Note: the PDK is modified. The flow below ran on ASAP7 with modified .lib files, in which the cells' delays, pin capacitances and power were randomly rescaled. The results are therefore not those of the original ASAP7. The other PDK files (.lef, .gds, wire RC) are unchanged.

[src/rtl/fpu_arbiter_pkg.sv]
// Shared definitions for fpu_arbiter: op encoding, FSM states, IEEE754 packed operand macro, canonical NaN.
// The optional WAIT timeout in fpu_arbiter is enabled by defining FPU_ARB_TIMEOUT_EN.
`ifndef FPU_ARB_IEEE754_DEFINED
`define FPU_ARB_IEEE754_DEFINED
`define IEEE754(nx, nm) struct packed { logic sign; logic [(nx)-1:0] exp; logic [(nm)-1:0] mant; }
`endif

package fp;
   typedef enum logic [1:0] {ADD = 2'd0, SUB = 2'd1, MUL = 2'd2, DIV = 2'd3} fpu_op_e;
   typedef enum logic [1:0] {IDLE, ISSUE, WAIT, RESP} arb_state_e;

   localparam int MAX_W = 64;

   // Quiet NaN: sign 0, exponent all ones, only the mantissa MSB set.
   function automatic logic [MAX_W-1:0] canonical_nan(input int nx, input int nm);
      logic [MAX_W-1:0] r;
      r = ((MAX_W'(1) << nx) - MAX_W'(1)) << nm;
      r = r | (MAX_W'(1) << (nm - 1));
      return r;
   endfunction
endpackage

[src/rtl/fpu_arbiter_rr_arbiter.sv]
// Round-robin request picker: grants the first set request at or above ptr, wrapping past NREQ-1.
module rr_arbiter #(
   parameter int NREQ = 4
) (
   input  logic [NREQ-1:0]         req,
   input  logic [$clog2(NREQ)-1:0] ptr,
   output logic [NREQ-1:0]         grant,
   output logic                    valid
);
   localparam int PW = $clog2(NREQ);

   logic [PW:0]   sum;
   logic [PW-1:0] idx;

   always_comb begin
      grant = '0;
      valid = 1'b0;
      sum   = '0;
      idx   = '0;
      for (int i = 0; i < NREQ; i++) begin
         sum = {1'b0, ptr} + (PW+1)'(i);
         if (sum >= (PW+1)'(NREQ)) sum = sum - (PW+1)'(NREQ);
         idx = sum[PW-1:0];
         if (!valid && req[idx]) begin
            grant[idx] = 1'b1;
            valid      = 1'b1;
         end
      end
   end
endmodule

[src/rtl/fpu_arbiter.sv]
// Shares one FPU among NREQ requesters, one operation in flight, round-robin fairness.
// Define FPU_ARB_TIMEOUT_EN to bound WAIT by TIMEOUT cycles (answers with a quiet NaN and pulses ERR).
module fpu_arbiter
   import fp::*;
#(
   parameter  int NREQ    = 4,
   parameter  int NX      = 8,
   parameter  int NM      = 23,
   parameter  int TIMEOUT = 64,
   localparam int W       = 1 + NX + NM
) (
   input  logic              CLK,
   input  logic              RST_N,
   input  logic [NREQ-1:0]   REQ_VALID,
   input  logic [2*NREQ-1:0] REQ_OP,
   input  logic [W*NREQ-1:0] REQ_A,
   input  logic [W*NREQ-1:0] REQ_B,
   output logic [NREQ-1:0]   REQ_READY,
   output logic [NREQ-1:0]   RSP_VALID,
   output logic [W-1:0]      RSP_DATA,
   output logic              FPU_VALID,
   output logic [1:0]        FPU_OP,
   output logic [W-1:0]      FPU_A,
   output logic [W-1:0]      FPU_B,
   input  logic              FPU_DONE,
   input  logic [W-1:0]      FPU_RES,
   output logic              BUSY,
`ifdef FPU_ARB_TIMEOUT_EN
   output logic              ERR,
`endif
   output arb_state_e        DBG_STATE
);
   localparam int PW = $clog2(NREQ);

   typedef `IEEE754(NX, NM) operand_t;

   // Handshake: REQ_READY[g] is a one-cycle accept while IDLE; the requester's op/operands are taken
   // that cycle. FPU_VALID pulses once per op; FPU_DONE counts only in WAIT; RSP_VALID[g] pulses once.
   arb_state_e      state_q, state_d;
   logic [PW-1:0]   ptr_q, ptr_d;
   logic [PW-1:0]   gidx_q, gidx_d;
   fpu_op_e         op_q, op_d;
   operand_t        a_q, a_d, b_q, b_d;
   logic [W-1:0]    rsp_data_q, rsp_data_d;
   logic [NREQ-1:0] rsp_valid_q, rsp_valid_d;
   logic            fpu_valid_q, fpu_valid_d;
   logic            busy_q, busy_d;

   logic [NREQ-1:0] grant;
   logic            grant_valid;
   logic [PW-1:0]   grant_idx;

`ifdef FPU_ARB_TIMEOUT_EN
   localparam int          CW   = $clog2(TIMEOUT + 1);
   localparam logic [W-1:0] QNAN = W'(canonical_nan(NX, NM));
   logic [CW-1:0] wait_cnt_q, wait_cnt_d;
   logic          err_q, err_d;
`else
   localparam int UNUSED_TIMEOUT = TIMEOUT;
`endif

   rr_arbiter #(.NREQ(NREQ)) u_rr (
      .req   (REQ_VALID),
      .ptr   (ptr_q),
      .grant (grant),
      .valid (grant_valid)
   );

   always_comb begin
      grant_idx = '0;
      for (int i = 0; i < NREQ; i++)
         if (grant[i]) grant_idx = PW'(i);
   end

   always_comb begin
      state_d    = state_q;
      ptr_d      = ptr_q;
      gidx_d     = gidx_q;
      op_d       = op_q;
      a_d        = a_q;
      b_d        = b_q;
      rsp_data_d = rsp_data_q;
`ifdef FPU_ARB_TIMEOUT_EN
      err_d      = 1'b0;
      wait_cnt_d = (state_q == WAIT) ? wait_cnt_q + 1'b1 : '0;
`endif
      unique case (state_q)
         IDLE: if (grant_valid) begin
            gidx_d  = grant_idx;
            op_d    = fpu_op_e'(REQ_OP[2*int'(grant_idx) +: 2]);
            a_d     = operand_t'(REQ_A[W*int'(grant_idx) +: W]);
            b_d     = operand_t'(REQ_B[W*int'(grant_idx) +: W]);
            state_d = ISSUE;
         end
         ISSUE: state_d = WAIT;
         WAIT: if (FPU_DONE) begin
            rsp_data_d = FPU_RES;
            state_d    = RESP;
         end
`ifdef FPU_ARB_TIMEOUT_EN
         else if (wait_cnt_q == CW'(TIMEOUT - 1)) begin
            rsp_data_d = QNAN;
            err_d      = 1'b1;
            state_d    = RESP;
         end
`endif
         RESP: begin
            ptr_d   = (gidx_q == PW'(NREQ - 1)) ? '0 : gidx_q + 1'b1;
            state_d = IDLE;
         end
      endcase
      fpu_valid_d = (state_d == ISSUE);
      busy_d      = (state_d != IDLE);
      rsp_valid_d = (state_d == RESP) ? (NREQ'(1) << gidx_d) : '0;
   end

   always_ff @(posedge CLK or negedge RST_N) begin
      if (!RST_N) begin
         state_q     <= IDLE;
         ptr_q       <= '0;
         gidx_q      <= '0;
         op_q        <= ADD;
         a_q         <= '0;
         b_q         <= '0;
         rsp_data_q  <= '0;
         rsp_valid_q <= '0;
         fpu_valid_q <= 1'b0;
         busy_q      <= 1'b0;
`ifdef FPU_ARB_TIMEOUT_EN
         wait_cnt_q  <= '0;
         err_q       <= 1'b0;
`endif
      end else begin
         state_q     <= state_d;
         ptr_q       <= ptr_d;
         gidx_q      <= gidx_d;
         op_q        <= op_d;
         a_q         <= a_d;
         b_q         <= b_d;
         rsp_data_q  <= rsp_data_d;
         rsp_valid_q <= rsp_valid_d;
         fpu_valid_q <= fpu_valid_d;
         busy_q      <= busy_d;
`ifdef FPU_ARB_TIMEOUT_EN
         wait_cnt_q  <= wait_cnt_d;
         err_q       <= err_d;
`endif
      end
   end

   // The accept is combinational on REQ_VALID, so it is also held off while reset is asserted.
   assign REQ_READY = (state_q == IDLE && RST_N) ? grant : '0;
   assign RSP_VALID = rsp_valid_q;
   assign RSP_DATA  = rsp_data_q;
   assign FPU_VALID = fpu_valid_q;
   assign FPU_OP    = op_q;
   assign FPU_A     = a_q;
   assign FPU_B     = b_q;
   assign BUSY      = busy_q;
   assign DBG_STATE = state_q;
`ifdef FPU_ARB_TIMEOUT_EN
   assign ERR       = err_q;
`endif
endmodule
[config.mk]
export PLATFORM = asap7
export DESIGN_NAME = fpu_arbiter
export DESIGN_NICKNAME = d
export VERILOG_FILES = /design/src/rtl/fpu_arbiter_pkg.sv /design/src/rtl/fpu_arbiter_rr_arbiter.sv /design/src/rtl/fpu_arbiter.sv
export SDC_FILE = /design/constraint.sdc
export NUM_CORES = 1
export LEC_CHECK = 0
export BUFFER_PORTS_ARGS = -buffer_cell BUFx2_ASAP7_75t_R
export CORE_MARGIN = 1.2
export CORE_UTILIZATION = 35
export CORNER = TC
export CTS_BUF_LIST = BUFx16f_ASAP7_75t_R
export CTS_CLUSTER_DIAMETER = 20
export DETAILED_ROUTE_END_ITERATION = 12
export GPL_ROUTABILITY_DRIVEN = 0
export PLACE_DENSITY = 0.67
export SYNTH_ARGS = -nofsm -noshare
export SYNTH_HDL_FRONTEND = slang
export SYNTH_SLANG_ARGS = --single-unit
export TC_NLDM_LIB_FILES = /design/modified/asap7sc7p5t_AO_RVT_TT_nldm_211120.lib /design/modified/asap7sc7p5t_INVBUF_RVT_TT_nldm_220122.lib /design/modified/asap7sc7p5t_OA_RVT_TT_nldm_211120.lib /design/modified/asap7sc7p5t_SIMPLE_RVT_TT_nldm_211120.lib /design/modified/asap7sc7p5t_SEQ_RVT_TT_nldm_220123.lib
[constraint.sdc]
# times in ps, capacitances in fF
create_clock -name CLK -period 445 [get_ports CLK]
set_input_delay 66.75 -clock CLK [delete_from_list [all_inputs] [get_ports CLK]]
set_output_delay 66.75 -clock CLK [all_outputs]
set_load 5 [all_outputs]
[asap7_excerpts/config.mk]
# From asap7/config.mk (excerpt)
# The design's config.mk overrides what is set with ?=.
export DONT_USE_CELLS          = *x1p*_ASAP7* *xp*_ASAP7*
export DONT_USE_CELLS          += SDF* ICG*
export IO_PLACER_H             ?= M4
export IO_PLACER_V             ?= M5
export PLACE_DENSITY ?= 0.60
export MIN_ROUTING_LAYER       ?= M2
export MIN_CLK_ROUTING_LAYER   ?= M4
export MAX_ROUTING_LAYER       ?= M7
[asap7_excerpts/tech.lef]
# From asap7/lef/asap7_tech_1x_201209.lef (excerpt)
LAYER M2
  TYPE ROUTING ;
  DIRECTION HORIZONTAL ;
  WIDTH 0.018 ;
  PITCH 0.045 0.036 ;
END M2
LAYER M3
  TYPE ROUTING ;
  DIRECTION VERTICAL ;
  PITCH 0.036 ;
  WIDTH 0.018 ;
END M3
LAYER M4
  TYPE ROUTING ;
  DIRECTION HORIZONTAL ;
  PITCH 0.048 ;
  WIDTH 0.024 ;
END M4
LAYER M5
  TYPE ROUTING ;
  DIRECTION VERTICAL ;
  PITCH 0.048 ;
  WIDTH 0.024 ;
END M5
LAYER M6
  TYPE ROUTING ;
  DIRECTION HORIZONTAL ;
  PITCH 0.064 ;
  WIDTH 0.032 ;
END M6
LAYER M7
  TYPE ROUTING ;
  DIRECTION VERTICAL ;
  PITCH 0.064 ;
  WIDTH 0.032 ;
  TYPE ROUTING ;
  DIRECTION VERTICAL ;
END M7
# From asap7/lef/asap7sc7p5t_28_R_1x_220121a.lef (excerpt)
SITE asap7sc7p5t
  CLASS CORE ;
  SIZE 0.054 BY 0.270 ;
END asap7sc7p5t
[asap7_excerpts/setRC.tcl]
# From asap7/setRC.tcl (excerpt)
# kohm/um and fF/um, for estimates until the routed wires are extracted.
set_layer_rc -layer M2 -resistance 4.62311E-02 -capacitance 1.84542E-01
set_layer_rc -layer M3 -resistance 3.63251E-02 -capacitance 1.53955E-01
set_layer_rc -layer M4 -resistance 2.03083E-02 -capacitance 1.89434E-01
set_layer_rc -layer M5 -resistance 1.93005E-02 -capacitance 1.71593E-01
set_layer_rc -layer M6 -resistance 1.18619E-02 -capacitance 1.76146E-01
set_layer_rc -layer M7 -resistance 1.25311E-02 -capacitance 1.47030E-01
set_wire_rc -signal -resistance 3.23151E-02 -capacitance 1.73323E-01
set_wire_rc -clock -resistance 5.13971E-02 -capacitance 1.44549E-01
[asap7_excerpts/modified/cells.lib]
/* modified .lib: these are not the original PDK's values */
/* An excerpt, not the whole library; the values are the modified ones that the flow read. Cells:
   for some kinds of gate, the type with the most total area after synthesis of the first run. It
   also covers part of the worst setup path after layout of the first run. Delay tables are given
   for some arcs of that path, cut to the rows and columns near its slews and loads. Further tables
   are examples, with their first few index points only. Units and nominal conditions, the same in
   each file, are given once. Everything else is left out. */
/* /design/modified/asap7sc7p5t_AO_RVT_TT_nldm_211120.lib (modified) */
library (asap7sc7p5t_AO_RVT_TT_nldm_211120) {
  delay_model : table_lookup;
  capacitive_load_unit (1,ff);
  leakage_power_unit : "1pW";
  time_unit : "1ps";
  voltage_unit : "1V";
  nom_voltage : 0.7;
  lu_table_template (delay_template_7x7_x1) {
    variable_1 : input_net_transition;
    variable_2 : total_output_net_capacitance;
  }
  power_lut_template (power_template_7x7_x1) {
    variable_1 : input_transition_time;
    variable_2 : total_output_net_capacitance;
  }
  cell (AO21x1_ASAP7_75t_R) {
    area : 0.08748;
    pin (Y) {
      direction : output;
      function : "(A1 * A2) + (B)";
      max_capacitance : 46.08;
      timing () {
        related_pin : "A1";
        timing_sense : positive_unate;
        timing_type : combinational;
        cell_rise (delay_template_7x7_x1) {
          index_1 ("10, 20, 40");
          index_2 ("0.72, 1.44, 2.88");
          values ( \
            "23.3307, 27.6225, 35.4179", \
            "26.0009, 30.2973, 38.1085", \
            "30.17, 34.5398, 42.4844" \
          );
        }
      }
    }
    pin (A1) {
      direction : input;
      capacitance : 0.572706;
      rise_capacitance : 0.572706;
      fall_capacitance : 0.563903;
    }
    pin (A2) {
      direction : input;
      capacitance : 0.587121;
      rise_capacitance : 0.587121;
      fall_capacitance : 0.586698;
    }
    pin (B) {
      direction : input;
      capacitance : 0.587859;
      rise_capacitance : 0.581445;
      fall_capacitance : 0.587859;
    }
  }
  cell (AO221x1_ASAP7_75t_R) {
    area : 0.1458;
    leakage_power () {
      value : 265.8;
    }
    pin (Y) {
      direction : output;
      function : "(A1 * A2) + (B1 * B2) + (C)";
      max_capacitance : 46.08;
      internal_power () {
        related_pin : "C";
        when : "(!A1 * !A2 * !B1 * !B2)";
        rise_power (power_template_7x7_x1) {
          index_1 ("5, 10");
          index_2 ("0.72, 1.44, 2.88");
          values ( \
            "0.0950634, 0.0988858, 0.102474", \
            "0.0927794, 0.0964378, 0.100279" \
          );
        }
      }
    }
    pin (A1) {
      direction : input;
      capacitance : 0.486067;
      rise_capacitance : 0.478869;
      fall_capacitance : 0.486067;
    }
    pin (A2) {
      direction : input;
      capacitance : 0.450734;
      rise_capacitance : 0.448454;
      fall_capacitance : 0.450734;
    }
    pin (B1) {
      direction : input;
      capacitance : 0.533371;
      rise_capacitance : 0.533174;
      fall_capacitance : 0.533371;
    }
    pin (B2) {
      direction : input;
      capacitance : 0.499503;
      rise_capacitance : 0.499503;
      fall_capacitance : 0.493787;
    }
    pin (C) {
      direction : input;
      capacitance : 0.496108;
      rise_capacitance : 0.48951;
      fall_capacitance : 0.496108;
    }
  }
}
/* /design/modified/asap7sc7p5t_INVBUF_RVT_TT_nldm_220122.lib (modified) */
library (asap7sc7p5t_INVBUF_RVT_TT_nldm_211120) {
  lu_table_template (delay_template_7x7_x1) {
    variable_1 : input_net_transition;
    variable_2 : total_output_net_capacitance;
  }
  cell (BUFx2_ASAP7_75t_R) {
    area : 0.0729;
    leakage_power () {
      value : 319.237;
    }
    pin (Y) {
      direction : output;
      function : "A";
      max_capacitance : 92.16;
    }
    pin (A) {
      direction : input;
      capacitance : 0.491537;
      rise_capacitance : 0.491537;
      fall_capacitance : 0.491492;
    }
  }
  cell (BUFx6f_ASAP7_75t_R) {
    area : 0.1458;
    pin (Y) {
      direction : output;
      function : "A";
      max_capacitance : 184.32;
      timing () {
        related_pin : "A";
        timing_sense : positive_unate;
        timing_type : combinational;
        cell_fall (delay_template_7x7_x1) {
          index_1 ("20, 40, 80, 160");
          index_2 ("5.76, 11.52");
          values ( \
            "29.8182, 34.6033", \
            "37.5949, 42.5463", \
            "48.4039, 53.5619", \
            "63.0634, 68.7031" \
          );
        }
      }
    }
    pin (A) {
      direction : input;
      capacitance : 1.10664;
      rise_capacitance : 1.10555;
      fall_capacitance : 1.10664;
    }
  }
  cell (INVx1_ASAP7_75t_R) {
    area : 0.04374;
    leakage_power () {
      value : 73.6687;
    }
    pin (Y) {
      direction : output;
      function : "!A";
      max_capacitance : 46.08;
    }
    pin (A) {
      direction : input;
      capacitance : 0.582732;
      rise_capacitance : 0.582732;
      fall_capacitance : 0.582468;
    }
  }
  cell (INVx4_ASAP7_75t_R) {
    area : 0.08748;
    pin (Y) {
      direction : output;
      function : "!A";
      max_capacitance : 184.32;
      timing () {
        related_pin : "A";
        timing_sense : negative_unate;
        timing_type : combinational;
        cell_rise (delay_template_7x7_x1) {
          index_1 ("10, 20, 40");
          index_2 ("2.88, 5.76");
          values ( \
            "11.0504, 14.9194", \
            "14.7069, 19.7335", \
            "19.7526, 26.6726" \
          );
        }
      }
    }
    pin (A) {
      direction : input;
      capacitance : 2.19626;
      rise_capacitance : 2.19593;
      fall_capacitance : 2.19626;
    }
  }
}
/* /design/modified/asap7sc7p5t_OA_RVT_TT_nldm_211120.lib (modified) */
library (asap7sc7p5t_OA_RVT_TT_nldm_211120) {
  lu_table_template (delay_template_7x7_x1) {
    variable_1 : input_net_transition;
    variable_2 : total_output_net_capacitance;
  }
  power_lut_template (power_template_7x7_x1) {
    variable_1 : input_transition_time;
    variable_2 : total_output_net_capacitance;
  }
  cell (OA211x2_ASAP7_75t_R) {
    area : 0.11664;
    pin (Y) {
      direction : output;
      function : "(A1 * B * C) + (A2 * B * C)";
      max_capacitance : 92.16;
      timing () {
        related_pin : "A2";
        timing_sense : positive_unate;
        timing_type : combinational;
        cell_fall (delay_template_7x7_x1) {
          index_1 ("160, 320");
          index_2 ("1.44, 2.88");
          values ( \
            "92.4845, 98.4798", \
            "122.033, 128.47" \
          );
        }
      }
    }
    pin (A1) {
      direction : input;
      capacitance : 0.483211;
      rise_capacitance : 0.478292;
      fall_capacitance : 0.483211;
    }
    pin (A2) {
      direction : input;
      capacitance : 0.511739;
      rise_capacitance : 0.511484;
      fall_capacitance : 0.511739;
    }
    pin (B) {
      direction : input;
      capacitance : 0.389874;
      rise_capacitance : 0.389874;
      fall_capacitance : 0.383674;
    }
    pin (C) {
      direction : input;
      capacitance : 0.400409;
      rise_capacitance : 0.400409;
      fall_capacitance : 0.391897;
    }
  }
  cell (OA22x2_ASAP7_75t_R) {
    area : 0.1458;
    leakage_power () {
      value : 293.883;
    }
    pin (Y) {
      direction : output;
      function : "(A1 * B1) + (A1 * B2) + (A2 * B1) + (A2 * B2)";
      max_capacitance : 92.16;
      internal_power () {
        related_pin : "B2";
        when : "(!A1 * A2 * !B1)";
        rise_power (power_template_7x7_x1) {
          index_1 ("5, 10, 20");
          index_2 ("1.44, 2.88, 5.76");
          values ( \
            "0.229083, 0.240231, 0.25172", \
            "0.224488, 0.235215, 0.2469", \
            "0.217301, 0.225224, 0.236666" \
          );
        }
      }
    }
    pin (A1) {
      direction : input;
      capacitance : 0.541763;
      rise_capacitance : 0.535171;
      fall_capacitance : 0.541763;
    }
    pin (A2) {
      direction : input;
      capacitance : 0.580004;
      rise_capacitance : 0.580004;
      fall_capacitance : 0.579424;
    }
    pin (B1) {
      direction : input;
      capacitance : 0.49515;
      rise_capacitance : 0.495071;
      fall_capacitance : 0.49515;
    }
    pin (B2) {
      direction : input;
      capacitance : 0.549112;
      rise_capacitance : 0.549112;
      fall_capacitance : 0.542382;
    }
  }
}
/* /design/modified/asap7sc7p5t_SIMPLE_RVT_TT_nldm_211120.lib (modified) */
library (asap7sc7p5t_SIMPLE_RVT_TT_nldm_211120) {
  lu_table_template (delay_template_7x7_x1) {
    variable_1 : input_net_transition;
    variable_2 : total_output_net_capacitance;
  }
  cell (AND2x2_ASAP7_75t_R) {
    area : 0.08748;
    leakage_power () {
      value : 235.164;
    }
    pin (Y) {
      direction : output;
      function : "(A * B)";
      max_capacitance : 92.16;
      timing () {
        related_pin : "A";
        timing_sense : positive_unate;
        timing_type : combinational;
        cell_rise (delay_template_7x7_x1) {
          index_1 ("5, 10, 20");
          index_2 ("1.44, 2.88");
          values ( \
            "27.0778, 32.0709", \
            "28.7657, 33.7438", \
            "31.9826, 36.9521" \
          );
        }
      }
    }
    pin (A) {
      direction : input;
      capacitance : 0.604158;
      rise_capacitance : 0.604158;
      fall_capacitance : 0.587629;
    }
    pin (B) {
      direction : input;
      capacitance : 0.657902;
      rise_capacitance : 0.657531;
      fall_capacitance : 0.657902;
    }
  }
  cell (NAND2x1_ASAP7_75t_R) {
    area : 0.08748;
    leakage_power () {
      value : 148.714;
    }
    pin (Y) {
      direction : output;
      function : "(!A) + (!B)";
      max_capacitance : 46.08;
      timing () {
        related_pin : "A";
        timing_sense : negative_unate;
        timing_type : combinational;
        cell_rise (delay_template_7x7_x1) {
          index_1 ("5, 10, 20");
          index_2 ("0.72, 1.44");
          values ( \
            "11.311, 14.542", \
            "13.1808, 16.5179", \
            "17.1683, 20.4424" \
          );
        }
      }
    }
    pin (A) {
      direction : input;
      capacitance : 0.940674;
      rise_capacitance : 0.940674;
      fall_capacitance : 0.906272;
    }
    pin (B) {
      direction : input;
      capacitance : 0.940814;
      rise_capacitance : 0.939401;
      fall_capacitance : 0.940814;
    }
  }
  cell (NOR2x1_ASAP7_75t_R) {
    area : 0.08748;
    leakage_power () {
      value : 200.233;
    }
    pin (Y) {
      direction : output;
      function : "(!A * !B)";
      max_capacitance : 46.08;
      timing () {
        related_pin : "A";
        timing_sense : negative_unate;
        timing_type : combinational;
        cell_rise (delay_template_7x7_x1) {
          index_1 ("5, 10, 20");
          index_2 ("0.72, 1.44, 2.88");
          values ( \
            "17.8526, 23.2494, 33.8812", \
            "20.7449, 26.1843, 36.8713", \
            "25.3369, 31.3896, 42.134" \
          );
        }
      }
    }
    pin (A) {
      direction : input;
      capacitance : 0.941278;
      rise_capacitance : 0.905918;
      fall_capacitance : 0.941278;
    }
    pin (B) {
      direction : input;
      capacitance : 0.956149;
      rise_capacitance : 0.956149;
      fall_capacitance : 0.953827;
    }
  }
  cell (OR2x2_ASAP7_75t_R) {
    area : 0.08748;
    leakage_power () {
      value : 279.346;
    }
    pin (Y) {
      direction : output;
      function : "(A) + (B)";
      max_capacitance : 92.16;
    }
    pin (A) {
      direction : input;
      capacitance : 0.60806;
      rise_capacitance : 0.59455;
      fall_capacitance : 0.60806;
    }
    pin (B) {
      direction : input;
      capacitance : 0.624917;
      rise_capacitance : 0.624917;
      fall_capacitance : 0.623471;
    }
  }
  cell (OR2x6_ASAP7_75t_R) {
    area : 0.17496;
    pin (Y) {
      direction : output;
      function : "(A) + (B)";
      max_capacitance : 184.32;
      timing () {
        related_pin : "A";
        timing_sense : positive_unate;
        timing_type : combinational;
        cell_fall (delay_template_7x7_x1) {
          index_1 ("20, 40, 80, 160");
          index_2 ("46.08, 92.16, 184.32");
          values ( \
            "84.8726, 122.286, 196.189", \
            "94.3585, 131.779, 205.678", \
            "109.406, 146.768, 220.558", \
            "129.955, 167.449, 241.323" \
          );
        }
      }
    }
    pin (A) {
      direction : input;
      capacitance : 1.22011;
      rise_capacitance : 1.22011;
      fall_capacitance : 1.21937;
    }
    pin (B) {
      direction : input;
      capacitance : 1.2035;
      rise_capacitance : 1.17695;
      fall_capacitance : 1.2035;
    }
  }
  cell (TIEHIx1_ASAP7_75t_R) {
    area : 0.04374;
    leakage_power () {
      value : 1.7712;
    }
    pin (H) {
      direction : output;
      function : "1";
    }
  }
  cell (XOR2x2_ASAP7_75t_R) {
    area : 0.16038;
    leakage_power () {
      value : 339.799;
    }
    pin (Y) {
      direction : output;
      function : "(A * !B) + (!A * B)";
      max_capacitance : 92.16;
      timing () {
        related_pin : "A";
        timing_sense : positive_unate;
        timing_type : combinational;
        when : "!B";
        cell_rise (delay_template_7x7_x1) {
          index_1 ("5, 10, 20");
          index_2 ("1.44, 2.88");
          values ( \
            "25.981, 30.3872", \
            "27.3415, 31.7448", \
            "29.8643, 34.247" \
          );
        }
      }
    }
    pin (A) {
      direction : input;
      capacitance : 1.15105;
      rise_capacitance : 1.04893;
      fall_capacitance : 1.15105;
    }
    pin (B) {
      direction : input;
      capacitance : 1.21504;
      rise_capacitance : 1.21504;
      fall_capacitance : 1.20542;
    }
  }
}
/* /design/modified/asap7sc7p5t_SEQ_RVT_TT_nldm_220123.lib (modified) */
library (asap7sc7p5t_SEQ_RVT_TT_nldm_220123) {
  lu_table_template (delay_template_7x7) {
    variable_1 : input_net_transition;
    variable_2 : total_output_net_capacitance;
  }
  power_lut_template (passive_power_template_7x1) {
    variable_1 : input_transition_time;
  }
  cell (DFFASRHQNx1_ASAP7_75t_R) {
    area : 0.37908;
    leakage_power () {
      value : 585.767;
    }
    pin (QN) {
      direction : output;
      function : "IQN";
      max_capacitance : 46.08;
      timing () {
        related_pin : "CLK";
        timing_sense : non_unate;
        timing_type : rising_edge;
        cell_fall (delay_template_7x7) {
          index_1 ("10, 20");
          index_2 ("2.88, 5.76");
          values ( \
            "79.9767, 95.5544", \
            "83.8752, 99.4557" \
          );
        }
      }
    }
    pin (CLK) {
      direction : input;
      capacitance : 0.486044;
      rise_capacitance : 0.486044;
      fall_capacitance : 0.484151;
      internal_power () {
        when : "(!D * !RESETN * !SETN * !QN)";
        rise_power (passive_power_template_7x1) {
          index_1 ("5, 10, 20");
          values ( \
            "0.320417, 0.31693, 0.311074" \
          );
        }
      }
    }
    pin (D) {
      direction : input;
      capacitance : 0.589763;
      rise_capacitance : 0.589763;
      fall_capacitance : 0.586693;
    }
    pin (RESETN) {
      direction : input;
      capacitance : 0.776779;
      rise_capacitance : 0.776779;
      fall_capacitance : 0.77419;
    }
    pin (SETN) {
      direction : input;
      capacitance : 1.13342;
      rise_capacitance : 1.1311;
      fall_capacitance : 1.13342;
    }
    ff (IQN,IQNN) {
      clear : "!SETN";
      clocked_on : "CLK";
      next_state : "!D";
      preset : "!RESETN";
    }
  }
}
# results with the modified .lib
# Word-level counts from Yosys, hierarchy flattened
# Index checks and enable logic that the tools add are counted.
[word_totals] ff_bits=110 wordCells=101 in_bits=303 output_inout_bits=110
[classes] reduce_logical=15 shift=4 bitwise_logic=3 eq_ne=6 addsub=8 mux=39 order_cmp=12
[ops] cell="128-bit by 8-bit variable part select with 32-bit output" count=2
[ops] cell="4-bit 2-to-1 mux" count=6
[ops] cell="2-bit 2-to-1 mux" count=11
[ops] cell="1-bit 2-to-1 mux" count=13
[ops] cell="2-bit by 3-bit < comparator with 1-bit output, second input constant" count=4
[ops] cell="4-bit bitwise OR" count=3
[ops] cell="3-bit greater-or-equal comparator, second input constant" count=3
[ops] cell="1-bit binary-select mux with 2-bit select" count=4
[ops] cell="1-bit demux with 2-bit select" count=4
[ops] cell="2-bit == test, second input constant" count=4
[ops] cell="2-bit by 1-bit greater-or-equal comparator with 1-bit output, second input constant" count=4
[ops] cell="1-bit logical AND" count=8
[ops] cell="2-bit one-hot mux with 4 select lines" count=1
[ops] cell="8-bit by 4-bit variable part select with 2-bit output" count=1
[ops] cell="2-bit by 1-bit subtractor with 2-bit output, second input constant" count=4
[ops] cell="2-bit by 2-bit adder with 3-bit output, second input constant" count=2
[ops] cell="2-bit by 1-bit == test with 1-bit output, second input constant" count=2
[ops] cell="2-bit AND reduction" count=2
[ops] cell="1-bit by 2-bit left shift with 4-bit output, first input constant" count=1
[ops] cell="2-bit by 1-bit adder with 3-bit output, second input constant" count=1
[ops] cell="2-bit by 3-bit greater-or-equal comparator with 1-bit output, second input constant" count=1
[ops] cell="1-bit logical NOT" count=3
[ops] cell="2-bit by 1-bit adder with 2-bit output, second input constant" count=1
[ops] cell="2-bit logical NOT" count=1
[ops] cell="2-bit nonzero test" count=1

# Longest topological paths before layout
# Gate-level depths: netlist of the first run.
[depth] depth_word=21 ltp_mapped=8

# Hierarchy
# Synthesis of the first run repeated with hierarchy kept, for this count alone.
[unflattened] cells_unflattened=727 hier_area_um2=98.357
[modules_own_cells] module="fpu_arbiter" cells_each=707 seq_area_each_um2=41.699 n_inst=1 area_per_inst_um2=96.024
[modules_own_cells] module="rr_arbiter" cells_each=20 seq_area_each_um2=0.000 n_inst=1 area_per_inst_um2=2.333

# Least setup slack after synthesis of the first run
# Ideal clock, no wire load.
[synth_path] kind="register to register" from="reg ptr_q[1]" to="reg a_q (netlist bit FPU_A[0])" period_less_slack_ps=387.6 arrival_ps=360.5 required_ps=417.9 setup_time_ps=27.1 slack_ps=57.4 stages_incl_launch_ff=9 cell_sequence="DFFASRHQNx1 > BUFx12f > AND3x1 > AO221x1 > AOI21x1 > OR2x6 > BUFx6f > BUFx3 > OA211x2"
[synth_between] elab_chain_len=18 elab_cells_between_ends=65 classes_between="7 x add/sub; 12 x order compare; 1 x shift; 31 x mux; 3 x bitwise; 11 x reduce/logical"
[synth_lines] element="from (decl)" line="fpu_arbiter.sv:40" text="logic [PW-1:0] ptr_q, ptr_d;"
[synth_lines] element="from (signal assigned)" line="fpu_arbiter.sv:135" text="ptr_q <= ptr_d;"
[synth_lines] element="parallel branches: the longest is 18 deep, another holds 2-bit by 1-bit adder with 3-bit output"
[synth_lines] element="to (signal assigned)" line="fpu_arbiter.sv:123" text="a_q <= '0;"
[synth_lines] element="to (signal assigned)" line="fpu_arbiter.sv:138" text="a_q <= a_d;"
[synth_lines] element="to (decl)" line="fpu_arbiter.sv:43" text="operand_t a_q, a_d, b_q, b_d;"
# Parallel ways; which one is timed is not known. The select of a mux whose other input is x is not followed.
# A chain may end at the register's enable or synchronous reset.

# Worst setup path in the final report of the first run
[layout_path] from="reg ptr_q[1]" to="reg b_q (netlist bit FPU_B[0])"
[layout_between] elab_chain_len=18 elab_cells_between_ends=65 classes_between="7 x add/sub; 12 x order compare; 1 x shift; 31 x mux; 3 x bitwise; 11 x reduce/logical"
[layout_lines] element="parallel branches: the longest is 18 deep, another holds 2-bit by 1-bit adder with 3-bit output"
[layout_lines] element="to (signal assigned)" line="fpu_arbiter.sv:124" text="b_q <= '0;"
[layout_lines] element="to (signal assigned)" line="fpu_arbiter.sv:139" text="b_q <= b_d;"
[layout_lines] element="to (decl)" line="fpu_arbiter.sv:43"
# Parallel ways; which one is timed is not known. The select of a mux whose other input is x is not followed.

# Cells and area after synthesis of the first run, for the excerpt's cell types
[synth_cell_usage] cell_type="DFFASRHQNx1" count=110 total_area_um2=41.699
[synth_cell_usage] cell_type="AO221x1" count=68 total_area_um2=9.914
[synth_cell_usage] cell_type="OA22x2" count=66 total_area_um2=9.623
[synth_cell_usage] cell_type="AND2x2" count=97 total_area_um2=8.486
[synth_cell_usage] cell_type="OA211x2" count=66 total_area_um2=7.698
[synth_cell_usage] cell_type="NAND2x1" count=72 total_area_um2=6.299
[synth_cell_usage] cell_type="INVx1" count=114 total_area_um2=4.986
[synth_cell_usage] cell_type="BUFx2" count=50 total_area_um2=3.645
[synth_cell_usage] cell_type="AO21x1" count=38 total_area_um2=3.324
[synth_cell_usage] cell_type="BUFx6f" count=5 total_area_um2=0.729
[synth_cell_usage] cell_type="OR2x2" count=5 total_area_um2=0.437
[synth_cell_usage] cell_type="NOR2x1" count=4 total_area_um2=0.350
[synth_cell_usage] cell_type="XOR2x2" count=2 total_area_um2=0.321
[synth_cell_usage] cell_type="INVx4" count=2 total_area_um2=0.175
[synth_cell_usage] cell_type="OR2x6" count=1 total_area_um2=0.175
[synth_cell_usage] cell_type="TIEHIx1" count=1 total_area_um2=0.044
[synth_cell_usage] cell_type="types not in the excerpt (16)" count=50 total_area_um2=6.255
[synth_cell_usage] cell_type="all cells" count=751 total_area_um2=104.160

# Worst setup path after layout of the first run, arc by arc
# Extracted parasitics: loads include the wires, and delays are computed at the effective capacitance, not at the whole load.
[layout_path_start] kind="register to register" launch_clk_at_ps=61.8
[layout_arcs] cell_type="DFFASRHQNx1" arc="CLK to QN" edge_in_out="rise to fall" wire_delay_in_ps=0.0 input_transition_ps=17.1 output_load_fF=3.58 cell_delay_ps=86.4
[layout_arcs] cell_type="BUFx6f" arc="A to Y" edge_in_out="fall to fall" wire_delay_in_ps=0.3 input_transition_ps=50.7 output_load_fF=7.41 cell_delay_ps=41.4
[layout_arcs] cell_type="INVx4" arc="A to Y" edge_in_out="fall to rise" wire_delay_in_ps=1.4 input_transition_ps=19.8 output_load_fF=3.17 cell_delay_ps=15.1
[layout_arcs] cell_type="AO21x1" arc="A1 to Y" edge_in_out="rise to rise" wire_delay_in_ps=0.1 input_transition_ps=16.6 output_load_fF=2.32 cell_delay_ps=34.1
[layout_arcs] cell_type="AOI21x1" arc="A1 to Y" edge_in_out="rise to fall" wire_delay_in_ps=0.2 input_transition_ps=33.4 output_load_fF=4.12 cell_delay_ps=34.9
[layout_arcs] cell_type="OR2x6" arc="A to Y" edge_in_out="fall to fall" wire_delay_in_ps=0.3 input_transition_ps=47.4 output_load_fF=47.30 cell_delay_ps=79.8
[layout_arcs] cell_type="OA211x2" arc="A2 to Y" edge_in_out="fall to fall" wire_delay_in_ps=45.1 input_transition_ps=168.5 output_load_fF=0.72 cell_delay_ps=91.1
[layout_path_end] arrival_ps=492.0 required_ps=498.7 slack_ps=6.7

# results with the modified .lib
==> key figures, run 1 <==
Run status
  • Outcome: completed

Clock network
  • Num Clock Sinks: between 100 and 150
  • CTS Buf Count: 9
  • Post-CTS setup repair buffer count: 0
  • Clk Latency, worst-skew pair: between 60 and 70 ps
  • Clock transition time at the flip-flop clock pins of the worst setup and hold paths: 20 ps
  • Root buf cell: BUFx16f_ASAP7_75t_R
  • Clock Path Buffers: 2
  • Clock tree from TritonCTS: built
  • CTS H-tree depth: 3

Pwr
  • P_leak: 207 nW
  • Overall power: between 2 and 2.5 mW
  • Largest vdd supply drop: 3.95 mV
  • P per Cell Area: between 15,000 and 20,000 nW/um^2

Setup path
  • Required time of the critical path: 499 ps
  • Sort of element at the start of the critical path: flop
  • Kind of critical path: flop to flop
  • Data arrival time of the worst path: just under 500 ps
  • Worst Path Max Fanout: 67
  • Kind of end point of the critical path: flop

Worst hold path
  • Hold crit path type: primary input to async pin

Logic synthesis
  • Share of the synthesized area in the top cell type: 40.0%
  • Part of the Yosys area used for sequential elements: approximately two fifths
  • Synth cell types: 32
  • Yosys synthesis warning count: 1
  • Leading cell types by total area after synthesis: DFFASRHQNx1_ASAP7_75t_R 40%, AO221x1_ASAP7_75t_R 9.5%, OA22x2_ASAP7_75t_R 9.2%
  • Cell count after synthesis: about 750
  • Register bit total from synthesis: between 100 and 150
  • Mapped Area: around 100 um^2
  • Synth area leader: DFFASRHQNx1_ASAP7_75t_R
  • Mapped Avg Cell Area: about 0.14 um^2

Timing
  • Tmin final: roughly 440 ps
  • Endpoints failing setup: 0
  • Transition at the pin with the smallest max-transition slack: ~220 ps
  • Number of hold violations in the final report: 0
  • Worst Hold Slack: 36.3 ps
  • Total count of max-transition violations in the final report: 0
  • Sum of negative setup slack: 0 ps
  • Setup WS post-layout: just under 7 ps
  • Slew headroom: between 30 and 40%
  • Setup Skew: between 4 and 5 ps
  • Unrepaired setup endpoints after global routing: false
  • Share of the clock period used by the worst path: 98.5%
  • Achievable frequency: 2280 MHz

Placement
  • Placement Setup Slack: ~0.39 ps
  • Number of buffer cells added on primary ports: between 400 and 500
  • Area after DPL: between 100 and 150 um^2
  • Post-DP HPWL: ~2600 um

Detailed routing
  • M4 Wirelength: between 500 and 600 um
  • Post-route DRC violation count: 0
  • Sum of M3 wire segment lengths after detailed routing: roughly 1400 um
  • Remaining antenna violation count: 0
  • Total routed wire length on the M2 layer: around 1100 um
  • Vias: just over 9,000
  • Number of optimization iterations in the first detailed-route pass: 4
  • Number of DRC violations after detailed-routing iteration 0: between 300 and 400
  • Final routed wirelength across all metal layers: 3300 um
  • Detail-routed via count per cell: ~6.8
  • Drt wl/cell: around 2.4 um

Global route
  • GRT Residual Overflow: 0
  • Maximum number of pins on one net before global-route repair: just under 70
  • Vias in the first global route: a little under 9,000
  • GRT Overall Usage: under 10%
  • Global-route wire length before repair: a little under 5000 um

Cells and area
  • Final net count: between 1,500 and 2,000
  • Area of all placed cells without fillers: approximately 140 um^2
  • Most common library cell in the layout ignoring fill and taps: BUFx2_ASAP7_75t_R
  • Ratio of cells with drive above 1 in the final layout: between 50% and 60%
  • Number of inserted diodes: 0
  • Post-synthesis to final-layout area growth: 37.4%
  • Fillcell total: between 1,500 and 2,000
  • Commonest non-fill, non-tap cells in the layout: 411 x BUFx2_ASAP7_75t_R, 114 x INVx1_ASAP7_75t_R, 110 x DFFASRHQNx1_ASAP7_75t_R, 110 x TIEHIx1_ASAP7_75t_R, 97 x AND2x2_ASAP7_75t_R

Run
  • Max capacitance violation total: 0

Floorplanning
  • Core box area: just under 300 um^2
  • Count of standard-cell rows: 63
  • Area of the die: between 300 and 400 um^2
  • Initial cell density of the core: a little over a third
  • Die outline height: approximately 20 um
  • I/O pin count: a little over 400
  • Die span in x: about 20 um
critical path, cell delays in order, from the launching register on:
cell                     delay [ps]
DFFASRHQNx1_ASAP7_75t_R          86
BUFx6f_ASAP7_75t_R               41
INVx4_ASAP7_75t_R                15
AO21x1_ASAP7_75t_R               34
AOI21x1_ASAP7_75t_R              35
OR2x6_ASAP7_75t_R                80
OA211x2_ASAP7_75t_R              91
worst paths after layout:
path	cells past startpoint	endpoint	slack, ps	start
max	6	FPU_B[0]	7	ptr_q[1]
min	2	RSP_DATA[13]	36	RST_N
max reg2reg	6	FPU_B[0]	7	ptr_q[1]
min reg2reg	2	RSP_DATA[4]	88	RSP_DATA[4]
max in group asynchronous	3	FPU_A[2]	204	RST_N
min in group CLK	3	RSP_DATA[5]	53	FPU_RES[5]
layout make-up:
class	count	area (um^2)	share of cell area, %
flip-flops and latches	110	41.7	29.1
clock buffers	10	3.21	2.24
inverters	116	5.16	3.61
well taps	126	3.67	2.57
multi-input cells	453	50.4	35.2
repair buffers	435	32.9	23.0
tie cells	110	4.81	3.36
clock inverters	6	1.31	0.917
Yosys cell counts (all sizes together):
cell       count
OR2            6
OA21           9
AND3           9
AOI21          3
AND4           1
OA211         66
OR3            3
AO221         69
NOR3           1
OAI21          1
OR4            1
DFFASRHQN    110
AO211          1
AO21          39
AND2          97
INV          116
XOR2           2
NAND3          1
NAND2         72
OA22          66
AO22           2
TIEHI          1
BUF           71
NOR2           4
per-stage QoR:
step,instances,utilization (%)
floorplan,860,-
global placement,1350,47.4
detailed placement,1350,47.4
CTS,1366,49.0
global route,1366,49.0
finish,1366,49.0
registers in the layout, indices dropped and copies added, names as in the netlist:
signal / count
RSP_VALID: 4
RSP_DATA: 32
FPU_B: 32
FPU_OP: 2
BUSY: 1
FPU_VALID: 1
DBG_STATE: 2
gidx_q: 2
ptr_q: 2
FPU_A: 32
kinds of logic after synthesis:
family                 share of synthesized area [%]
AND/OR/NAND/NOR                                 16.6
XOR/XNOR                                       0.308
buffers and inverters                           11.6
other                                         0.0420
flip-flops                                      40.0
AO/OA/AOI/OAI                                   31.4
where the power goes:
part | switching, mW | total, mW | leakage (nW) | internal [mW]
combinational | 0.694 | 1.34 | 153 | 0.645
sequential | 0.0851 | 0.683 | 40.7 | 0.597
clock | 0.131 | 0.298 | 13.4 | 0.167
total | 0.910 | 2.32 | 207 | 1.41
metal layers:
layer	vias up	part of all wire [%]	track usage (%)
M7	-	0	0
M6	0	0	0
M5	2	8.1	4.72
M4	227	16	6.18
M3	794	42	17.6
M2	4859	34	21.1
M1	3473	-	-
what timing repair did:
| action | in CTS | in global routing |
|---|---|---|
| hold buffers | 0 | 0 |
| resized for setup | 0 | 1 |
| setup endpoints to repair | 0 | 14 |
No activity file was read; power rests on OpenSTA's default activity.
==> run 2, diff against run 1 <==
Settings changed: ABC_AREA set to 1, PLACE_DENSITY 0.67 to 0.63, SYNTH_HIERARCHICAL set to 1, SYNTH_MINIMUM_KEEP_SIZE set to 0.
# results with the modified .lib
==> key figures, run 2 <==
Setup path
  • Kind of critical path: flop to output pin
  • Required time of the critical path: 378 ps (-120 ps)
  • R2r startpoint: ptr_q[0]
  • Kind of end point of the critical path: output pin
  • Setup slack of the most critical reg-to-reg path: -99 ps (-105 ps)
  • Worst Path Max Fanout: 6 (-91%)
  • R2r endpoint: FPU_B[7]
  • Sort of element at the start of the critical path: flop
  • Data arrival time of the worst path: 478 ps (-14 ps)
  • Number of cells on the worst reg-to-reg path: 19 (+13)

Clock network
  • CTS Buf Count: 9 (unchanged)
  • CTS H-tree depth: 3 (unchanged)
  • Number of buffers added to fix hold violations after cts: 0 (unchanged)
  • Clock Path Buffers: 2 (unchanged)
  • Num Clock Sinks: 110 (unchanged)
  • Clock tree from TritonCTS: built
  • Clk Latency, worst-skew pair: 65 ps (+2 ps)
  • Clock transition time at the flip-flop clock pins of the worst setup and hold paths: 19 ps (about the same)
  • Root buf cell: BUFx16f_ASAP7_75t_R

Logic synthesis
  • Yosys synthesis warning count: 33 (+32)
  • Simple-gate share of the synthesized area: 34.6% (+18 points)
  • Proportion of synthesized flip-flops having asynchronous set or reset: 100% (unchanged)
  • Main combinational cell family by area after synthesis: simple AND/OR/NAND/NOR gates
  • Synth area leader: DFFASRHQNx1_ASAP7_75t_R
  • Part of the Yosys area used for sequential elements: 28.0% (-12 points)
  • Share of the synthesized area in the top cell type: 28.0% (-12 points)
  • Mapped Area: 149 um^2 (+43%)
  • Mapped Avg Cell Area: 0.106 um^2 (-23%)
  • Leading register cell type out of synthesis: DFFASRHQNx1_ASAP7_75t_R
  • Register bit total from synthesis: 110 (unchanged)
  • Fraction of synthesized cell area in xor and xnor cells: 0.333% (+0.025 points)
  • Synth cell types: 28 (-13%)
  • Dominant cell by count in the synthesized netlist: INVx1_ASAP7_75t_R
  • Synth cell count leaders: 459 x INVx1_ASAP7_75t_R, 300 x NAND2x1_ASAP7_75t_R, 136 x AOI21x1_ASAP7_75t_R, 110 x DFFASRHQNx1_ASAP7_75t_R, 101 x AND2x2_ASAP7_75t_R
  • Compound-gate portion of the synthesized area: 18.0% (-13 points)
  • Adder-cell share of the synthesized area: 0% (unchanged)
  • Cell count after synthesis: 1,400 (+86%)
  • Leading cell types by total area after synthesis: DFFASRHQNx1_ASAP7_75t_R 28%, NAND2x1_ASAP7_75t_R 18%, INVx1_ASAP7_75t_R 13%

Timing
  • Number of hold violations in the final report: 0 (unchanged)
  • Setup Skew: 4.74 ps (-0.121 ps)
  • Endpoints failing setup: 76 (+76)
  • Unrepaired setup endpoints after global routing: true
  • Tmin final: 545 ps (+107 ps)
  • Slew headroom: 37.7% (+6.6 points)
  • Setup WS post-layout: -100 ps (-107 ps)
  • Share of the clock period used by the worst path: 123% (+24 points)
  • Transition at the pin with the smallest max-transition slack: 199 ps (-21.0 ps)
  • Achievable frequency: 1830 MHz (-20%)
  • Total count of max-transition violations in the final report: 0 (unchanged)

Cells and area
  • Final net count: 2,310 (+50%)
  • Ratio of cells with drive above 1 in the final layout: 35.9% (-21 points)
  • Number of inserted diodes: 0 (unchanged)
  • Commonest non-fill, non-tap cells in the layout: 455 x INVx1_ASAP7_75t_R, 407 x BUFx2_ASAP7_75t_R, 297 x NAND2x1_ASAP7_75t_R, 136 x AOI21x1_ASAP7_75t_R
  • Register area: 41.7 um^2 (unchanged)
  • Area of combinational cells with multiple inputs: 80.6 um^2 (+60%)
  • Most common library cell in the layout ignoring fill and taps: INVx1_ASAP7_75t_R
  • Post-synthesis to final-layout area growth: 40.1%
  • Fillcell total: 2,348 (+52%)

Detailed routing
  • M4 Wirelength: 516 um (+0.19%)
  • Vias: 12,500 (+34%)
  • Detail-routed via count per cell: 5.78 (-16%)
  • Post-route DRC violation count: 0 (unchanged)
  • Remaining antenna violation count: 0 (unchanged)
  • Number of DRC violations after detailed-routing iteration 0: 134 (-57%)
  • Total routed wire length on the M2 layer: 1590 um (+40%)
  • Number of optimization iterations in the first detailed-route pass: 4 (unchanged)
  • Sum of M3 wire segment lengths after detailed routing: 2030 um (+47%)
  • Drt wl/cell: 2.06 um (-15%)
  • Final routed wirelength across all metal layers: 4450 um (+35%)

Floorplanning
  • Core box area: 417 um^2 (+43%)
  • Die outline height: 23.0 um (+17%)
  • Area of the die: 530 um^2 (+37%)
  • Die span in x: 23.0 um (+17%)
  • Count of standard-cell rows: 75 (+19%)
  • Initial cell density of the core: 35.7% (+0.068 points)
  • I/O pin count: 413 (unchanged)

Global route
  • Vias in the first global route: 12,300 (+41%)
  • Maximum number of pins on one net before global-route repair: 64 (-7.2%)
  • GRT Residual Overflow: 0 (unchanged)
  • Global-route wire length before repair: 6780 um (+40%)
  • GRT Overall Usage: 10.2% (+0.23 points)

Worst hold path
  • Hold crit path type: primary input to async pin

Run
  • Max capacitance violation total: 0 (unchanged)

Placement
  • Number of buffer cells added on primary ports: 412 (unchanged)
  • Placement Setup Slack: -86.7 ps (-87.1 ps)
  • Post-DP HPWL: 3560 um (+38%)

Run status
  • Outcome: complete, but fails checks
  • Failing checks: negative setup slack
## run 2: worst max-delay path by stage
stage          startpoint           end  slack, ps  cells after the start
2_1_floorplan    ptr_q[0]      FPU_A[0]        -52                     16
6_report         ptr_q[0]  REQ_READY[2]       -100                     14
3_3_place_gp     ptr_q[0]  RSP_VALID[1]        -82                     16
4_1_cts          ptr_q[0]  REQ_READY[2]       -103                     14
3_5_place_dp     ptr_q[0]  RSP_VALID[0]        -87                     16
5_1_grt          ptr_q[0]      FPU_A[8]       -118                     19
## run 2: layout make-up
type / instances / area share (%)
multi-input cells: 750 / 38.7
repair buffers: 560 / 24.8
flip-flops and latches: 110 / 20.0
inverters: 466 / 9.92
tie cells: 110 / 2.31
well taps: 150 / 2.10
clock buffers: 9 / 1.38
clock inverters: 7 / 0.860
## run 2: cell families (layout without fill, tap and decap cells)
group           count (synthesis)  after routing
xor+xnor                        3              3
other cells                     1            110
compound gates                238            238
flops                         110            110
buf+inv                       540           1042
simple gates                  508            509
## run 2: per-stage QoR
| stage | hold WS (ps) | instance area, um^2 | TNS [ps] | util (%) | cells |
|---|---|---|---|---|---|
| finish | 15.5 | 209 | -6908 | 50.0 | 2162 |
| CTS | 9.91 | 207 | -6801 | 49.8 | 2159 |
| global placement | 87.0 | 194 | -5577 | 46.6 | 2113 |
| floorplan | 42.2 | 155 | -3316 | - | 1509 |
| global route | 12.3 | 209 | -8315 | 50.0 | 2162 |
| detailed placement | 88.0 | 194 | -6035 | 46.6 | 2113 |
## run 2: routing by layer
metal / up-vias / part of all wire, % / track usage (%)
M7: - / 0 / 0
M2: 6377 / 36 / 21.5
M5: 4 / 6.9 / 4.20
M3: 778 / 46 / 19.6
M1: 5084 / - / -
M4: 248 / 12 / 4.91
M6: 4 / 0 / 0
## run 2: repair_timing
item,4_1_cts,5_1_grt
pin swaps,17,5
setup buffers,16,3
cloned,14,0
setup endpoints to repair,76,76
resized for setup,96,5
## run 2: worst max-delay path: stages (launching register included)
cell,delay (ps)
DFFASRHQNx1_ASAP7_75t_R,75
INVx2_ASAP7_75t_R,30
BUFx6f_ASAP7_75t_R,37
NAND2x2_ASAP7_75t_R,13
NAND2x2_ASAP7_75t_R,18
NAND2x2_ASAP7_75t_R,17
NAND2x2_ASAP7_75t_R,25
NAND3x1_ASAP7_75t_R,16
NAND2x1_ASAP7_75t_R,18
INVx2_ASAP7_75t_R,14
NAND3x1_ASAP7_75t_R,26
BUFx3_ASAP7_75t_R,32
BUFx6f_ASAP7_75t_R,21
AND3x4_ASAP7_75t_R,37
BUFx6f_ASAP7_75t_R,27
Power of run 2 is not shown: default switching activity piles up to over one toggle a cycle in this logic, so the estimate is an artifact.
